$ cat src/rtl/lab4_3_gated_capture.sv
// Gated-source capture register with acknowledge handshake, overrun
// counting and a hold timeout. A word offered while enable is high is
// captured when the block is idle. It is held until the consumer
// acknowledges it, or until it has waited TIMEOUT cycles.
module lab4_3_gated_capture #(
   parameter int WIDTH   = 8,
   parameter int TIMEOUT = 16   // legal range 2..255
) (
   input  logic             clk,
   input  logic             rst,
   input  logic [WIDTH-1:0] data_in,
   input  logic             enable,
   input  logic             ack,
   output logic [WIDTH-1:0] y,
   output logic             valid,
   output logic [3:0]       overrun_cnt,
   output logic             timeout
);

   // Handshake: valid=1 means y carries a word the consumer has not yet
   // taken. ack is only meaningful while valid=1, and ack is ignored while
   // idle. A cycle with valid=1 and ack=1 completes the transfer. If
   // enable is also high in that cycle, the next word is loaded in the
   // same cycle, so the output goes back-to-back and valid stays high.
   // enable is a level qualifier for capture. While holding, only its
   // rising edge counts as a refused (overrun) word.

   typedef enum logic {
      IDLE = 1'b0,
      HOLD = 1'b1
   } state_t;

   // The counter reaches this value on the last cycle a word may wait.
   localparam logic [7:0] LAST_CNT = 8'(TIMEOUT - 1);

   state_t           state_q, state_d;
   logic [WIDTH-1:0] y_q, y_d;
   logic [7:0]       hold_cnt_q, hold_cnt_d;
   logic [3:0]       ovr_q, ovr_d;
   logic             timeout_q, timeout_d;
   logic             valid_q, valid_d;
   logic             en_prev_q;
   logic             en_rise;

   assign en_rise = enable & ~en_prev_q;

   // Next-state logic: capture, acknowledge, overrun and timeout decisions.
   always_comb begin
      state_d    = state_q;
      y_d        = y_q;
      hold_cnt_d = hold_cnt_q;
      ovr_d      = ovr_q;
      timeout_d  = 1'b0;
      case (state_q)
         IDLE: begin
            if (enable) begin
               y_d        = data_in;
               state_d    = HOLD;
               hold_cnt_d = 8'd0;
            end
         end
         HOLD: begin
            if (ack) begin
               // Acknowledge wins over timeout on the same cycle.
               hold_cnt_d = 8'd0;
               if (enable) begin
                  y_d = data_in;
               end else begin
                  state_d = IDLE;
               end
            end else begin
               if (en_rise && (ovr_q != 4'd15)) begin
                  ovr_d = ovr_q + 4'd1;
               end
               if (hold_cnt_q == LAST_CNT) begin
                  state_d    = IDLE;
                  timeout_d  = 1'b1;
                  hold_cnt_d = 8'd0;
               end else begin
                  hold_cnt_d = hold_cnt_q + 8'd1;
               end
            end
         end
         default: begin
            state_d = IDLE;
         end
      endcase
      valid_d = (state_d == HOLD);
   end

   // State and output registers; reset clears everything at once.
   always_ff @(posedge clk or posedge rst) begin
      if (rst) begin
         state_q    <= IDLE;
         y_q        <= '0;
         hold_cnt_q <= 8'd0;
         ovr_q      <= 4'd0;
         timeout_q  <= 1'b0;
         valid_q    <= 1'b0;
         en_prev_q  <= 1'b0;
      end else begin
         state_q    <= state_d;
         y_q        <= y_d;
         hold_cnt_q <= hold_cnt_d;
         ovr_q      <= ovr_d;
         timeout_q  <= timeout_d;
         valid_q    <= valid_d;
         en_prev_q  <= enable;
      end
   end

   assign y           = y_q;
   assign valid       = valid_q;
   assign overrun_cnt = ovr_q;
   assign timeout     = timeout_q;

endmodule

$ cat config.mk
export PLATFORM = ihp-sg13g2
export DESIGN_NAME = lab4_3_gated_capture
export DESIGN_NICKNAME = d
export VERILOG_FILES = /design/src/rtl/lab4_3_gated_capture.sv
export SDC_FILE = /design/constraint.sdc
export NUM_CORES = 1
export LEC_CHECK = 0
export ABC_AREA = 1
export ABC_CLOCK_PERIOD_IN_PS = 1100
export BUFFER_PORTS_ARGS = -buffer_cell sg13g2_buf_2
export CAP_MARGIN = 20
export CORE_AREA = 24 24 87 90
export CTS_BUF_LIST = sg13g2_buf_4 sg13g2_buf_8 sg13g2_buf_16
export DETAILED_ROUTE_END_ITERATION = 12
export DIE_AREA = 0 0 111 114
export PLACE_DENSITY = 0.84
export SETUP_SLACK_MARGIN = 0.5
export SYNTH_ARGS = -nofsm -noshare
export SYNTH_HDL_FRONTEND = slang
export SYNTH_SLANG_ARGS = --single-unit
$ cat constraint.sdc
create_clock -name clk -period 1.1 [get_ports clk]
set_input_delay 0.165 -clock clk [delete_from_list [all_inputs] [get_ports clk]]
set_output_delay 0.165 -clock clk [all_outputs]
set_load 0.1 [all_outputs]
==> run_results.csv <==
group,metric,value,unit
status,status,"finished, final reports clean",
route,wl_metal4,954,um
logic_synthesis,synth_area_per_cell,18.4,sq um
logic_synthesis,ys_ff_latch,23,
clock_network,clk_pin_slew,50,ps
logic_synthesis,netlist_instances,102,
logic_synthesis,synthesis.nets,114,
critical_path,cp-end-kind,"flip-flop",
route,routed-wl-metal3,2310,um
floorplanning,coreArea,3800,sq um
pwr,p_clk_frac,0.132,
floorplanning,io-pin-count,26,
critical_path,path_common_cell,"nor2_2",
floorplanning,num_rows,16,
logic_synthesis,synth.area.top_cells,"dfrbpq_1 60%, mux2_1 7.8%, nand2_1 6.6%",
grt,grt_pass1_wl,7940,um
clock_network,cts_buffers,5,
critical_path,critical_path_class,"flip-flop to flip-flop",
logic_synthesis,mappedNetlistArea,1870,sq um
clock_network,clock_latency,200,ps
sta,hold_violations,0,
logic_synthesis,yosysTopAreaCell,"dfrbpq_1",
critical_path,crit_arrival,1030,ps
critical_path,critPathSlowestCell,"dfrbpq_2",
placed_design,dp_hpwl,2800,um
grt,antenna_found_initial,0,
logic_synthesis,ys_types,20,
sta,worst_slack,149,ps
clock_network,h-tree-depth,2,
route,finalWirelength,6610,um
critical_path,worst-path-buf-inv,1,
route,wl_metal2,3320,um
floorplanning,tapCellCount,0,
pwr,power_frac_comb,0.378,
clock_network,cts_buffer_depth,2,
sta,skew,6.69,ps
critical_path,crit_fanout,4,
route,wl_per_cell,36.9,um
pwr,p_seq_frac,0.489,
route,first_pass_iters,4,
sta,period_share,0.865,
hold_path,hp-class,"primary input to flip-flop",
sta,slew_headroom,0.888,
run,cap_violations,0,
layout,nNetsFinal,190,
sta,drv_fanout,0,
sta,tns,0,ps
grt,grt.overflow.total,0,
sta,finalCriticalPeriod,951,ps
route,vias,1189,
pwr,p_int,1.98,mW
critical_path,crit_family,"simple AND/OR/NAND/NOR gates",
placed_design,routabilityCongestion,0.517,
floorplanning,die_h,114,um
route,postRouteAntennaNets,0,
critical_path,worstPathCellList,"inv_4 -> nor2_2 -> nand3b_1 -> nor2_2 -> nand2_1 -> nand2_2",
logic_synthesis,yosys_warnings,1,
route,drt-initial-drc-count,153,
route,drc_errors,0,
clock_network,cts_tree,"done",
sta,whs,96.4,ps
pwr,p_sw_frac,0.323,
pwr,power_leakage,85.8,nW
floorplanning,die-area,12700,sq um
logic_synthesis,synth-seq-area-share,0.602,
pwr,power.switching,0.948,mW
critical_path,crit_required,1180,ps
clock_network,clk_root_buffer_cell,"buf_4",
sta,max_freq,1.05,GHz
pwr,powerDensity,942,nW/um^2
layout,drive_gt1_frac,0.486,
logic_synthesis,synth_top_area_frac,0.602,
placed_design,place_ws,228,ps
route,routed_via_density,6.64,
critical_path,critPathLaunchType,"flip-flop",
sta,finalSetupViolations,0,
layout,finalInstanceArea,3110,sq um
layout,fin_cells,179,
layout,antenna_cells,0,
sta,drv_slew,0,
grt,grt_max_degree,9,
critical_path,cp_slowest_stage_delay,210,ps
sta,worstMarginPinSlew,280,ps
layout,area_delta_synth_final,66.3,%
floorplanning,start_util,0.492,
placed_design,dp_cells,130,
grt,grt_usage,0.0621,
floorplanning,die_w,111,um
placed_design,dpl_cell_area,2130,sq um
grt,grt_pass1_vias,1050,
sta,rsz0062_at_grt,"yes",
placed_design,io_buffers,25,
pwr,peakVddDrop,0.0104,V
clock_network,cts_sinks,23,
path summary, 6_finish.rpt:
check,startpoint,end,slack [ps],cells past startpoint
worst max-delay path,valid$_DFF_PP0_,overrun_cnt[1]$_DFFE_PP0P_,150,6
worst min-delay path,enable,en_prev_q$_DFF_PP0_,100,1
worst max register to register,valid$_DFF_PP0_,overrun_cnt[1]$_DFFE_PP0P_,150,6
worst min register to register,hold_cnt_q[6]$_DFFE_PP0P_,hold_cnt_q[6]$_DFFE_PP0P_,320,2
max in group asynchronous,rst,overrun_cnt[3]$_DFFE_PP0P_,530,3
min in group asynchronous,rst,y[1]$_DFFE_PP0P_,210,2
layer usage:
layer | up-vias | share of wire | track usage
Metal2 | 566 | 0.50 | 0.177
Metal5 | - | 0.0044 | 0
Metal4 | 4 | 0.14 | 0.0112
Metal3 | 124 | 0.35 | 0.0762
Metal1 | 495 | - | -
power groups by stage:
stage	clock, mW	combinational [mW]	sequential (mW)
detailed placement	0	0.611	1.39
finish	0.388	1.11	1.43
global route	0.439	1.15	1.44
floorplan	0	0.157	1.70
CTS	0.363	0.931	1.41
global placement	0	0.594	1.38
sequential cells by signal (all words and copies together), names as in the netlist:
name / count
hold_cnt_q: 8
y: 8
overrun_cnt: 4
en_prev_q: 1
timeout: 1
valid: 1
cells in the final DEF (no fill, tap or decap):
master / count
buf_1: 37
dfrbpq_2: 16
buf_2: 15
nand2_2: 14
inv_1: 11
nor2_2: 10
buf_16: 9
buf_8: 9
mux2_1: 8
nor2_1: 7
dfrbpq_1: 7
nand2_1: 6
buf_4: 5
a21oi_2: 4
nand3_1: 4
o21ai_1: 2
xnor2_1: 2
nand3b_1: 2
xor2_1: 2
inv_2: 2
inv_4: 1
inv_8: 1
nand4_1: 1
nor2b_1: 1
a21oi_1: 1
nand2b_1: 1
nor4_2: 1
layout make-up:
type	instances	area, sq um
sequential	23	1160
clock inverter	3	16.3
timing repair buffer	70	1030
multi-input combinational	66	757
fill	97	689
inverter	12	87.1
clock buffer	5	72.6
through the flow:
stage          total power, mW  utilization
5_1_grt                   3.03        0.819
4_1_cts                   2.71        0.750
2_1_floorplan             1.85            -
3_5_place_dp              2.00        0.560
3_3_place_gp              1.98        0.560
6_report                  2.93        0.819
synthesized netlist by cell type, drive strengths merged:
cell	n
dfrbpq	23
nand2	20
nor2	17
inv	12
mux2	8
a21oi	5
nand3	4
nand3b	2
o21ai	2
xnor2	2
xor2	2
buf	1
nand2b	1
nand4	1
nor2b	1
nor4	1
logic make-up (layout without fill, tap and decap cells):
family                    count (synthesis)  after routing  share of synthesized area
muxes                                     8              8                     0.0775
DFF                                      23             23                      0.602
and+or+nand+nor                          47             47                      0.209
AOI/OAI and AO/OA                         7              7                     0.0339
buffers and inverters                    13             90                     0.0465
xor gates and xnor gates                  4              4                     0.0310
repair_timing:
action	CTS	global route
setup buffers	24	17
gates resized for setup	60	22
pin swaps	14	19
hold buffers	0	0
endpoints found under the setup margin	36	36
(Power assumes the default switching activity.)
